$ cat src/rtl/fetch_ctrl_pkg.sv
// Shared definitions for the fetch controller: state encoding and default widths.
package fetch_ctrl_pkg;

    localparam int DEF_DATA_W = 16;
    localparam int TIMER_W    = 8;

    typedef enum logic [2:0] {
        ST_IDLE  = 3'd0,
        ST_FETCH = 3'd1,
        ST_EXEC  = 3'd2,
        ST_HALT  = 3'd3,
        ST_ERR   = 3'd4
    } state_t;

endpackage

$ cat src/rtl/fetch_timer.sv
// Counts FETCH cycles spent waiting for imem_ack; expired flags the last allowed cycle.
module fetch_timer
    import fetch_ctrl_pkg::*;
#(
    parameter int unsigned TIMEOUT = 8
) (
    input  logic clock,
    input  logic n_rst,
    input  logic clear,
    input  logic enable,
    output logic expired
);

    localparam logic [TIMER_W-1:0] LAST = TIMER_W'(TIMEOUT - 1);

    logic [TIMER_W-1:0] count;

    always_ff @(posedge clock or negedge n_rst) begin
        if (!n_rst) begin
            count <= '0;
        end else if (clear) begin
            count <= '0;
        end else if (enable && (count != LAST)) begin
            count <= count + 1'b1;
        end
    end

    // High during the TIMEOUT-th FETCH cycle; an ack in that same cycle still wins.
    assign expired = enable && (count == LAST);

endmodule

$ cat src/rtl/fetch_ctrl.sv
// Instruction fetch sequencer: fetches at pc, holds ir during execute, updates pc on retire.
module fetch_ctrl
    import fetch_ctrl_pkg::*;
#(
    parameter int                 DATA_W  = DEF_DATA_W,
    parameter logic [DATA_W-1:0]  RST_VEC = '0,
    parameter int unsigned        TIMEOUT = 8
) (
    input  logic              clock,
    input  logic              n_rst,
    output logic              imem_req,
    output logic [DATA_W-1:0] imem_addr,
    input  logic              imem_ack,
    input  logic [DATA_W-1:0] imem_rdata,
    output logic [DATA_W-1:0] ir,
    output logic              ir_valid,
    input  logic              ex_done,
    input  logic              br_sel,
    input  logic              imr_sel,
    input  logic [DATA_W-1:0] imm,
    input  logic [DATA_W-1:0] rs,
    input  logic              halt,
    input  logic              resume,
    output logic [DATA_W-1:0] pc,
    output logic              halted,
    output logic              fetch_err,
    output logic [DATA_W-1:0] retire_cnt,
    output state_t            state_dbg
);

    // Handshakes: imem_req is held with a stable imem_addr until an imem_ack cycle
    // transfers imem_rdata; ir_valid is held until an ex_done cycle retires ir.

    state_t            state;
    logic              tmr_expired;
    logic [DATA_W-1:0] next_pc;

    fetch_timer #(
        .TIMEOUT (TIMEOUT)
    ) u_timer (
        .clock   (clock),
        .n_rst   (n_rst),
        .clear   (state != ST_FETCH),
        .enable  (state == ST_FETCH),
        .expired (tmr_expired)
    );

    always_comb begin
        next_pc = pc + DATA_W'(1);
        if (br_sel) begin
            next_pc = imr_sel ? rs : (pc + imm + DATA_W'(1));
        end
    end

    // Status outputs are registered alongside state, so imem_ack never reaches imem_req combinationally.
    always_ff @(posedge clock or negedge n_rst) begin
        if (!n_rst) begin
            state      <= ST_IDLE;
            pc         <= RST_VEC;
            ir         <= '0;
            retire_cnt <= '0;
            imem_req   <= 1'b0;
            ir_valid   <= 1'b0;
            halted     <= 1'b0;
            fetch_err  <= 1'b0;
        end else begin
            case (state)
                ST_IDLE: begin
                    state    <= ST_FETCH;
                    imem_req <= 1'b1;
                end
                ST_FETCH: begin
                    if (imem_ack) begin
                        ir       <= imem_rdata;
                        state    <= ST_EXEC;
                        imem_req <= 1'b0;
                        ir_valid <= 1'b1;
                    end else if (tmr_expired) begin
                        state     <= ST_ERR;
                        imem_req  <= 1'b0;
                        fetch_err <= 1'b1;
                    end
                end
                ST_EXEC: begin
                    if (ex_done) begin
                        pc         <= next_pc;
                        retire_cnt <= retire_cnt + DATA_W'(1);
                        ir_valid   <= 1'b0;
                        if (halt) begin
                            state  <= ST_HALT;
                            halted <= 1'b1;
                        end else begin
                            state    <= ST_FETCH;
                            imem_req <= 1'b1;
                        end
                    end
                end
                ST_HALT: begin
                    if (resume) begin
                        state    <= ST_FETCH;
                        halted   <= 1'b0;
                        imem_req <= 1'b1;
                    end
                end
                ST_ERR: begin
                    state <= ST_ERR;
                end
                default: begin
                    state    <= ST_IDLE;
                    imem_req <= 1'b0;
                    ir_valid <= 1'b0;
                    halted   <= 1'b0;
                end
            endcase
        end
    end

    assign imem_addr = pc;
    assign state_dbg = state;

endmodule
$ cat config.mk
export PLATFORM = asap7
export DESIGN_NAME = fetch_ctrl
export DESIGN_NICKNAME = d
export VERILOG_FILES = /design/src/rtl/fetch_ctrl_pkg.sv /design/src/rtl/fetch_timer.sv /design/src/rtl/fetch_ctrl.sv
export SDC_FILE = /design/constraint.sdc
export NUM_CORES = 1
export LEC_CHECK = 0
export BUFFER_PORTS_ARGS = -buffer_cell BUFx4_ASAP7_75t_R
export CAP_MARGIN = 20
export CORE_MARGIN = 1.5
export CORE_UTILIZATION = 50
export CORNER = BC
export DETAILED_ROUTE_END_ITERATION = 7
export GPL_ROUTABILITY_DRIVEN = 1
export GPL_TIMING_DRIVEN = 0
export HOLD_SLACK_MARGIN = 15.0
export PLACE_DENSITY = 0.79
export SETUP_SLACK_MARGIN = 30.0
export SYNTH_ARGS = -nofsm -noshare
export SYNTH_HDL_FRONTEND = slang
export SYNTH_SLANG_ARGS = --single-unit
$ cat constraint.sdc
# times in ps, capacitances in fF
create_clock -name clock -period 250 [get_ports clock]
set_input_delay 25 -clock clock [delete_from_list [all_inputs] [get_ports clock]]
set_output_delay 25 -clock clock [all_outputs]
set_load 2 [all_outputs]
==> results of run 1 <==
## final cells by class
type	count	area [sq um]	area share
Multi-Input combinational cell	334	36.4	0.387
Clock inverter	5	0.467	0.00495
Clock buffer	11	1.39	0.0147
Sequential cell	63	23.9	0.254
Tie cell	63	2.76	0.0293
Tap cell	84	2.45	0.0260
Timing Repair Buffer	217	20.4	0.217
Inverter	69	3.25	0.0345
Buffer	40	3.15	0.0334
## flip-flops by register name, indices dropped and copies added (netlist names)
signal         cells
fetch_err          1
halted             1
imem_addr         16
imem_req           1
ir                16
ir_valid           1
retire_cnt        16
state_dbg          3
u_timer.count      8
## placed cells by master (no fill, tap or decap), types with 29 or more instances in the layout
cell type,count
DFFASRHQNx1,63
AO21x1,56
TIEHIx1,63
XNOR2x2,30
BUFx3,49
INVx1,61
BUFx4,133
NOR2x1,29
AND2x2,31
BUFx2,77
## stage by stage
step / hold WS [ps] / cell area (sq um) / std cells / util
after floorplan: 8.10 / 69.0 / 569 / -
after global placement: 41.9 / 84.1 / 777 / 0.648
after detailed placement: 42.1 / 84.1 / 777 / 0.648
after CTS: 15.0 / 92.2 / 865 / 0.710
after global routing: 16.1 / 94.2 / 886 / 0.726
final: 18.6 / 94.2 / 886 / 0.726
## cell families after synthesis
logic type	after synthesis	share of synthesized area
other	1	0.000661
DFF	63	0.361
xor gates and xnor gates	38	0.0923
and+or+nand+nor	157	0.216
AOI/OAI and AO/OA	130	0.218
buffers and inverters	109	0.0928
adders and majority gates	9	0.0190
## power by group through the flow
| stage | clock, mW | combinational (mW) | sequential, mW |
|---|---|---|---|
| 6_report | 0.310 | 1.85 | 0.642 |
| 5_1_grt | 0.324 | 1.92 | 0.649 |
| 4_1_cts | 0.311 | 1.77 | 0.644 |
| 3_5_place_dp | 0 | 1.62 | 0.662 |
| 3_3_place_gp | 0 | 1.61 | 0.657 |
| 2_1_floorplan | 0 | 1.18 | 0.646 |
## per-layer routing
| metal | vias up | routed length [um] |
|---|---|---|
| M7 | - | 0 |
| M6 | 0 | 0 |
| M5 | 0 | 66 |
| M4 | 76 | 195 |
| M3 | 450 | 898 |
| M2 | 3151 | 576 |
| M1 | 2218 | - |
## what timing repair did
action                                  4_1_cts  5_1_grt
hold endpoints to repair                     85        3
pin swaps                                    31       24
gates cloned                                  0        0
hold buffers                                 43        2
setup buffers                                29       19
endpoints found under the setup margin       23       26
gates resized for setup                      19        7
## worst min-delay path, cell delays in order
cell	delay (ps)
BUFx2	11
BUFx4	17
BUFx2	13
AO21x1	14
## worst paths after layout
kind,cells past startpoint,slack (ps),from,end
worst max-delay path,12,-11,imem_addr[0]$_DFFE_PN0P_,imem_addr[14]$_DFFE_PN0P_
worst min-delay path,4,19,imem_rdata[6],ir[6]$_DFFE_PN0P_
worst max register to register,12,-11,imem_addr[0]$_DFFE_PN0P_,imem_addr[14]$_DFFE_PN0P_
worst min register to register,2,42,retire_cnt[15]$_DFFE_PN0P_,retire_cnt[15]$_DFFE_PN0P_
max in group asynchronous,5,159,n_rst,imem_addr[1]$_DFFE_PN0P_
min in group asynchronous,4,25,n_rst,retire_cnt[9]$_DFFE_PN0P_
==> impl_results.md, run 1 <==
- Status: finished with violations
- Failing checks: setup timing
- DR pass1 iterations: 3
- Filler cells: around 650
- Crit Path Category: register to register
- Busiest grt layer: M3
- Worst EP required: 283 ps
- Internal: approximately 1.7 mW
- Crit path DAT: 295 ps
- Die width: 14.5 um
- Port Buffers: 124
- Final setup fails: 9
- Max Root-Sink Buffers: 2
- Static leakage: around 57 nW
- Syn Area/Cell: about 0.13 sq um
- Max-slew violation count: 0
- Remaining DRCs: 0
- Yosys cell types: 42
- Slew headroom: 0.734
- Setup repair after global routing missed its margin: yes
- Power after layout: 2.80 mW
- Clk sinks: 63
- CP Capture Type: register
- # IOs: 127
- CP max-delay cell: DFFASRHQNx1
- Biggest area consumer among synthesized cells: DFFASRHQNx1
- Crit path max-delay family: simple AND/OR/NAND/NOR gates
- Crit path cell chain: BUFx3 > BUFx6f > NAND2x2 > FAx1 > INVx1 > MAJx2 > AO211x2 > AND4x1 > OR3x1 > XNOR2x2 > OA211x2 > NOR2x1
- Comb pwr share: 0.661
- Top FF cell, synth: DFFASRHQNx1
- Count leader, synth: INVx1
- M4 Resource Use GR: 0.0310
- Yosys top cell area share: 0.361
- Crit-path max FO: 4
- Area Growth Syn to Fin: 42.4%
- DR vias: about 5900
- Syn Inst Count: approximately 510
- First-pass GRT wire length: 2730 um
- WP buf/inv: 3
- Sw Pwr: ~1.1 mW
- WL/cell: approximately 2.0 um
- Skew final: 2.75 ps
- CORE AREA: between 100 and 150 sq um
- Drt via density: approximately 6.7
- Tcrit/Tclk final: 1.05
- Ant. Diodes: 0
- Yosys reg bits: 63
- GRT Overall Usage: 0.0988
- Async SR Flop Fraction: 1.00
- Detailed placer's ending HPWL: ~1200 um
- Die area: approximately 210 sq um
- Synth warn: 1
- Starting density of the core: 0.510
- Grt M2 use: 0.204
- Row count: 42
- Top post-synthesis cells by area: DFFASRHQNx1 (36%), AO21x1 (7.7%), XNOR2x2 (7.3%), AND2x2 (4.5%), INVx1 (4.4%)
- Sequential element share of the synthesized area: 0.361
- Dpl ws: -45.7 ps
- Setup ws final: -11.4 ps
- Minimum clock period: approximately 260 ps
- Root buf cell: BUFx4
- Fraction of layout cells with a size suffix above 1: 0.514
- F_max: 3820 MHz
- Largest net degree at the start of global routing: 42
- WL final: ~1700 um
- Max-cap viol count: 0
- Chip Height: 14.5 um
- Clk slew on worst S/H paths: approximately 18 ps
- Setup tns final: -44.8 ps
- VDD IR max: 9.65 mV
- Slowest Stage Delay on Critical Path: between 40 and 50 ps
- Seq pwr share: 0.229
- Syn Std Cell Area: about 66 sq um
- CTS buffer count: 9
- Number of nets in the layout: around 850
- M3 global-route usage: 0.215
- Final Hold Violating Endpoints: 0
- Antenna violation net count after detailed routing: 0
- Least-Margin Pin Slew: between 80 and 90 ps
- CTS tree: done
- Clock Power Share: 0.111
- Post-synth top cells: INVx1 (67), DFFASRHQNx1 (63), AO21x1 (58)
- GPL Wtd Cong: between 0.5 and 0.6
- Cell Pwr Density: just under 30000 nW/um^2
- H-tree levels: 3
- DRT iter0 DRCs: around 100
- Switching part of the total: 0.380
- Vias in the first global route: approximately 5600
- Grt ovf: 0
- Hold/Removal Path Class: input port to register
- Worst skew pair latency: between 40 and 50 ps
- Crit start category: register
(Power assumes the default switching activity.)
==> run 2: changes to the inputs <==
--- a/config.mk
+++ b/config.mk
@@ -12,10 +12,11 @@
 export CORNER = BC
 export DETAILED_ROUTE_END_ITERATION = 7
 export GPL_ROUTABILITY_DRIVEN = 1
-export GPL_TIMING_DRIVEN = 0
+export GPL_TIMING_DRIVEN = 1
 export HOLD_SLACK_MARGIN = 15.0
+export MAX_ROUTING_LAYER = M5
 export PLACE_DENSITY = 0.79
-export SETUP_SLACK_MARGIN = 30.0
+export SETUP_SLACK_MARGIN = 15.0
 export SYNTH_ARGS = -nofsm -noshare
 export SYNTH_HDL_FRONTEND = slang
 export SYNTH_SLANG_ARGS = --single-unit
==> run 2 against run 1 <==
The flow still finishes with violations (setup timing). Die area did not move. Sequential power rose by 3.1%. Hold slack lost 1.7 ps.
==> impl_results.md, run 2 (synthesis results as in run 1) <==
- Status: finished with violations
- Failing checks: setup timing
- Root buf cell: BUFx4
- Chip Height: ~15 um
- Max Root-Sink Buffers: 2
- Worst setup path start: imem_addr[1]$_DFFE_PN0P_
- # IOs: between 100 and 150
- Grt ovf: 0
- CTS buffer count: 9
- Worst R2R End: imem_addr[14]$_DFFE_PN0P_
- Final core utilization: 0.699
- Clk sinks: 63
- Crit path depth: 11
- WL/cell: roughly 1.9 um
- Port Buffers: 126
- Hold Path Cell Cnt: 3
- GRT Overall Usage: 0.123
- WP buf/inv: 3
- CP max-delay cell: DFFASRHQNx1
- RR Startpoint: imem_addr[1]$_DFFE_PN0P_
- GPL Wtd Cong: 0.623
- Setup repair after global routing missed its margin: yes
- Most common cell after layout, fill and taps aside: BUFx4
- Remaining DRCs: 0
- Worst skew pair latency: between 40 and 50 ps
- Row count: 42
- First-pass GRT wire length: 2600 um
- CP Capture Type: register
- Detailed placer's ending HPWL: around 1200 um
- Slowest Stage Delay on Critical Path: between 40 and 50 ps
- Worst setup path endpoint: imem_addr[14]$_DFFE_PN0P_
- CORE AREA: between 100 and 150 sq um
- Clk slew on worst S/H paths: around 16 ps
- Vias in the first global route: ~5400
- Skew final: 2.86 ps
- Largest net degree at the start of global routing: 38
- Number of nets in the layout: between 800 and 900
- Max-slew violation count: 0
- Ant. Diodes: 0
- Crit path DAT: about 280 ps
- Crit path cell chain: BUFx3 > INVx3 > FAx1 > INVx1 > MAJx2 > AO211x2 > AND4x1 > OR3x1 > XNOR2x2 > OA211x2 > NOR2x1
- Area Growth Syn to Fin: 37.2%
- Setup ws final: -1.14 ps
- Hold/Removal Path Class: input port to register
- Least-Margin Pin Slew: 97.0 ps
- Crit Path Category: register to register
- R2r setup slk: -1 ps
- DR pass1 iterations: 3
- Starting density of the core: 0.510
- CTS tree: done
- Drt via density: 6.63
- Crit path max-delay family: flip-flops
- Worst EP required: 283 ps
- H-tree levels: 3
- Final setup fails: 2
- Minimum clock period: 251 ps
- Crit start category: register
- Slew headroom: 0.697
- Tcrit/Tclk final: 1.00
- Static leakage: 53.4 nW
- Crit-path max FO: 3
- Worst Reg-to-Reg Cells: 11
- Die width: between 10 and 15 um
- VDD IR max: 10.9 mV
- Placement Cell Area: between 80 and 90 sq um
- Most frequent cells in the layout: BUFx4 (135), INVx1 (65), DFFASRHQNx1 (63), TIEHIx1 (63), AO21x1 (57)
- Final Hold Violating Endpoints: 0
- Max-cap viol count: 0
- WL final: between 1500 and 2000 um
- Post-route cell area: between 90 and 100 sq um
- Fraction of layout cells with a size suffix above 1: 0.484
- F_max: about 4000 MHz
- DR vias: roughly 5600
- Die area: around 210 sq um
- Antenna violation net count after detailed routing: 0
- Cell Pwr Density: 29100 nW/um^2
- DRT iter0 DRCs: 76
## run 2: changes by cell type in the layout (fill, tap and decap cells not counted), moves of 3 or more
cell,change
INVx1,+4
INVx2,-3
INVx3,+3
BUFx2,-32
BUFx6f,-5
## run 2: routing by layer
layer	global-route usage	routed length [um]	share of wire
M5	0.0285	67	0.041
M7	-	0	0
M2	0.207	606	0.37
M4	0.0190	144	0.087
M3	0.201	828	0.50
M6	-	0	0
## run 2: layout make-up
| type | instances | area [sq um] |
|---|---|---|
| inverter | 69 | 3.16 |
| multi-input combinational | 334 | 36.2 |
| clock buffer | 11 | 1.17 |
| fill | 671 | 39.1 |
| tap | 84 | 2.45 |
| timing repair buffer | 222 | 20.7 |
| clock inverter | 5 | 0.394 |
| tie | 63 | 2.76 |
| sequential | 63 | 23.9 |
## run 2: worst min-delay path, cell delays in order
cell,delay [ps]
BUFx4,27
OAI22x1,9
AO21x1,13
## run 2: metrics by stage
stage	TNS [ps]	setup WS (ps)	hold slack [ps]	power, mW	instances
finish	-1.53	-1.14	16.9	2.64	851
global route	-33.2	-6.61	15.8	2.73	851
CTS	-3.24	-2.30	16.1	2.63	847
detailed placement	-11.1	-3.09	42.2	2.30	777
global placement	-0.837	-0.837	41.7	2.28	777
floorplan	-165	-30.4	8.10	1.82	569
## run 2: worst min path at each step
stage | start | to | slack, ps
after floorplan | n_rst | fetch_err$_DFFE_PN0P_ | 8
after global placement | retire_cnt[15]$_DFFE_PN0P_ | retire_cnt[15]$_DFFE_PN0P_ | 42
after detailed placement | retire_cnt[15]$_DFFE_PN0P_ | retire_cnt[15]$_DFFE_PN0P_ | 42
after CTS | br_sel | imem_addr[7]$_DFFE_PN0P_ | 16
after global routing | rs[3] | imem_addr[3]$_DFFE_PN0P_ | 16
final | br_sel | imem_addr[7]$_DFFE_PN0P_ | 17
## run 2: power by group
group | total, mW | internal, mW | switching, mW
Clock | 0.267 | 0.120 | 0.147
Sequential | 0.662 | 0.534 | 0.128
Combinational | 1.72 | 0.974 | 0.741
## run 2: what timing repair did
action,in CTS,in global routing
gates resized for setup,5,2
pin swaps,23,24
hold buffers,44,0
setup buffers,10,4
endpoints found under the setup margin,16,17
endpoints found under the hold margin,85,0
==> run 3: changes to the inputs <==
--- a/config.mk
+++ b/config.mk
@@ -5,10 +5,11 @@
 export SDC_FILE = /design/constraint.sdc
 export NUM_CORES = 1
 export LEC_CHECK = 0
+export ABC_AREA = 1
 export BUFFER_PORTS_ARGS = -buffer_cell BUFx4_ASAP7_75t_R
 export CAP_MARGIN = 20
 export CORE_MARGIN = 1.5
-export CORE_UTILIZATION = 50
+export CORE_UTILIZATION = 51
 export CORNER = BC
 export DETAILED_ROUTE_END_ITERATION = 7
 export GPL_ROUTABILITY_DRIVEN = 1
@@ -17,6 +18,9 @@
 export MAX_ROUTING_LAYER = M5
 export PLACE_DENSITY = 0.79
 export SETUP_SLACK_MARGIN = 15.0
+export SKIP_CTS_REPAIR_TIMING = 1
 export SYNTH_ARGS = -nofsm -noshare
 export SYNTH_HDL_FRONTEND = slang
+export SYNTH_HIERARCHICAL = 1
+export SYNTH_MINIMUM_KEEP_SIZE = 0
 export SYNTH_SLANG_ARGS = --single-unit
==> run 3 against run 2 <==
The flow now finishes without violations. Sequential power grew 14%. Die area rose by 13%. Clock skew up 0.58 ps. Global-route usage is 0.81 points lower. Sequential share of layout area decreased by 2.4 points. Non-clock buffer count is 31 lower. Synthesized area rose by 18%. Register-to-register slack better by 23 ps. Critical path depth fell by 2. Clock-buffer cell count is the same. Maximum frequency increased by 10%. Hold slack got worse by 2.3 ps.
==> impl_results.md, run 3 <==
- Status: finished, final reports clean
- XOR/XNOR Fraction of Synth Area: 0.0806
- Top post-synthesis cells by area: DFFASRHQNx1 (30%), OAI21x1 (7.6%), AOI21x1 (6.6%), NOR2x1 (6.5%), NAND2x1 (6.3%)
- M4 routed WL: between 100 and 150 um
- Hold/Removal Path Class: input port to async pin
- Row count: 45
- Skew final: 3.45 ps
- Antenna violation net count after detailed routing: 0
- Final core utilization: 0.664
- Yosys cell types: 36
- Cell Pwr Density: between 30000 and 40000 nW/um^2
- Drt via density: roughly 6.5
- Final setup fails: 0
- Non-filler cells, final: 947
- Async SR Flop Fraction: 1.00
- Clk sinks: 63
- Biggest area consumer among synthesized cells: DFFASRHQNx1
- WL final: approximately 1800 um
- Largest net degree at the start of global routing: 64
- Static leakage: about 55 nW
- Setup repair after global routing missed its margin: no
- Placement Cell Area: 93.9 sq um
- F_max: 4380 MHz
- Crit path cell chain: NAND2x1 > FAx1 > NOR2x1 > OAI21x1 > OAI21x1 > XNOR2x2 > OAI21x1 > AOI22x1 > BUFx2
- Clk slew on worst S/H paths: between 15 and 20 ps
- Filler cells: around 820
- Grt ovf: 0
- CTS tree: done
- Vias in the first global route: between 5000 and 6000
- DR vias: around 6000
- VDD IR max: between 6 and 7 mV
- Number of nets in the layout: 909
- Crit Path Category: register to register
- Ant. Diodes: 0
- Post-synth top cells: INVx1 (88), DFFASRHQNx1 (63), NOR2x1 (58)
- Tcrit/Tclk final: 0.914
- Slew headroom: 0.679
- Power after layout: roughly 3.2 mW
- CP max-delay cell: DFFASRHQNx1
- # IOs: 127
- GRT Overall Usage: 0.114
- Crit-path most repeated cell: OAI21x1
- Routed M3 length: about 900 um
- Syn Area/Cell: roughly 0.12 sq um
- Chip Height: about 15 um
- Die area: between 200 and 250 sq um
- Starting density of the core: 0.521
- Inst Count DP: approximately 880
- Root buf cell: BUFx4
- Post-synthesis compound-gate area fraction: 0.234
- Minimum clock period: around 230 ps
- Slowest Stage Delay on Critical Path: ~59 ps
- Max-slew violation count: 0
- Least-Margin Pin Slew: a little over 100 ps
- Dpl ws: 24.8 ps
- DR pass1 iterations: 4
- Die width: between 15 and 20 um
- H-tree levels: 3
- Yosys top cell area share: 0.305
- Port Buffers: 126
- Adder-cell area share of the yosys netlist: 0.00261
- CP Capture Type: register
- Crit path DAT: ~260 ps
- Most frequent cells in the layout: BUFx4 (135), INVx1 (88), DFFASRHQNx1 (63), TIEHIx1 (63), NOR2x1 (58)
- Setup ws final: 21.6 ps
- Yosys reg bits: 63
- First-pass GRT wire length: about 2800 um
- Largest family of logic cells by synthesized area: simple AND/OR/NAND/NOR gates
- Setup tns final: 0 ps
- WL/cell: roughly 1.9 um
- Worst Hold Slack: approximately 15 ps
- Detailed placer's ending HPWL: between 1000 and 1500 um
- Syn Std Cell Area: slightly below 80 sq um
- GPL Wtd Cong: ~0.6
- Wire length on M2: roughly 640 um
- Post-route cell area: ~100 sq um
- Simple-gate share of the synthesized area: 0.269
- Max-cap viol count: 0
- Max Root-Sink Buffers: 2
- Top FF cell, synth: DFFASRHQNx1
- Crit start category: register
- Fraction of layout cells with a size suffix above 1: 0.372
- Most common cell after layout, fill and taps aside: BUFx4
- Area Growth Syn to Fin: 27.4%
- Remaining DRCs: 0
- Worst EP required: between 200 and 300 ps
- Count leader, synth: INVx1
- Worst skew pair latency: between 40 and 50 ps
- DRT iter0 DRCs: 124
- Syn Inst Count: between 600 and 700
- Final Hold Violating Endpoints: 0
- Crit-path max FO: 5
- Sequential element share of the synthesized area: 0.305
- CORE AREA: approximately 150 sq um
- CTS buffer count: 9
- Synth warn: 33
run 3: cell count changes after synthesis, moves of 13 or more:
cell and change:
AND2x2 -19, OAI21x1 +38, OR2x2 -14, OR3x1 -16, INVx1 +21, AO21x1 -13
AOI21x1 +40, NAND2x1 +42, XNOR2x2 -24, NOR2x1 +28, XOR2x2 +22
run 3: cell families (layout without fill, tap and decap cells):
logic type	Yosys count	in the layout
compound gates	169	169
flops	63	63
simple gates	211	211
buf+inv	144	311
fa+ha+maj	1	1
xor+xnor	39	39
other cells	2	63
run 3: worst max-delay path, delay by kind of cell, from the launching register on:
family                     cells  cell delay [ps]
and+or+nand+nor                2               38
AOI/OAI and AO/OA              4               51
DFF                            1               59
xor gates and xnor gates       1               24
adders and majority gates      1               27
buffers and inverters          1               15
run 3: where the power goes:
part           switching, mW  total [mW]  internal (mW)  leakage, nW
clock network          0.159       0.311          0.153         1.48
registers              0.179       0.755          0.576         7.17
logic                   1.14        2.15           1.01         46.8
total                   1.47        3.21           1.74         55.4
run 3: final cells by class:
type	count	area, sq um	share of cell area
clock buffers	11	1.39	0.0139
clock inverters	5	0.452	0.00453
inverters	104	4.88	0.0490
multi-input cells	420	45.9	0.460
flip-flops and latches	63	23.9	0.239
well taps	90	2.62	0.0263
tie cells	63	2.76	0.0276
repair buffers	191	17.8	0.179
run 3: final timing paths:
| check | to | from | depth (start not counted) | slack, ps |
|---|---|---|---|---|
| max in group asynchronous | ir[7]$_DFFE_PN0P_ | n_rst | 4 | 175 |
| min reg2reg | u_timer/count[1]$_DFFE_PN0P_ | u_timer/count[1]$_DFFE_PN0P_ | 1 | 43 |
| max | imem_addr[8]$_DFFE_PN0P_ | imem_addr[0]$_DFFE_PN0P_ | 9 | 22 |
| min in group clock | ir[13]$_DFFE_PN0P_ | imem_ack | 3 | 16 |
| max reg2reg | imem_addr[8]$_DFFE_PN0P_ | imem_addr[0]$_DFFE_PN0P_ | 9 | 22 |
| min | halted$_DFFE_PN0P_ | n_rst | 3 | 15 |
run 3: layer usage:
| metal | part of all wire | global-route usage | vias up |
|---|---|---|---|
| M1 | - | - | 2368 |
| M2 | 0.36 | 0.190 | 3327 |
| M3 | 0.52 | 0.180 | 367 |
| M4 | 0.080 | 0.0268 | 85 |
| M5 | 0.043 | 0.0311 | 0 |
| M6 | 0 | - | 0 |
| M7 | 0 | - | - |
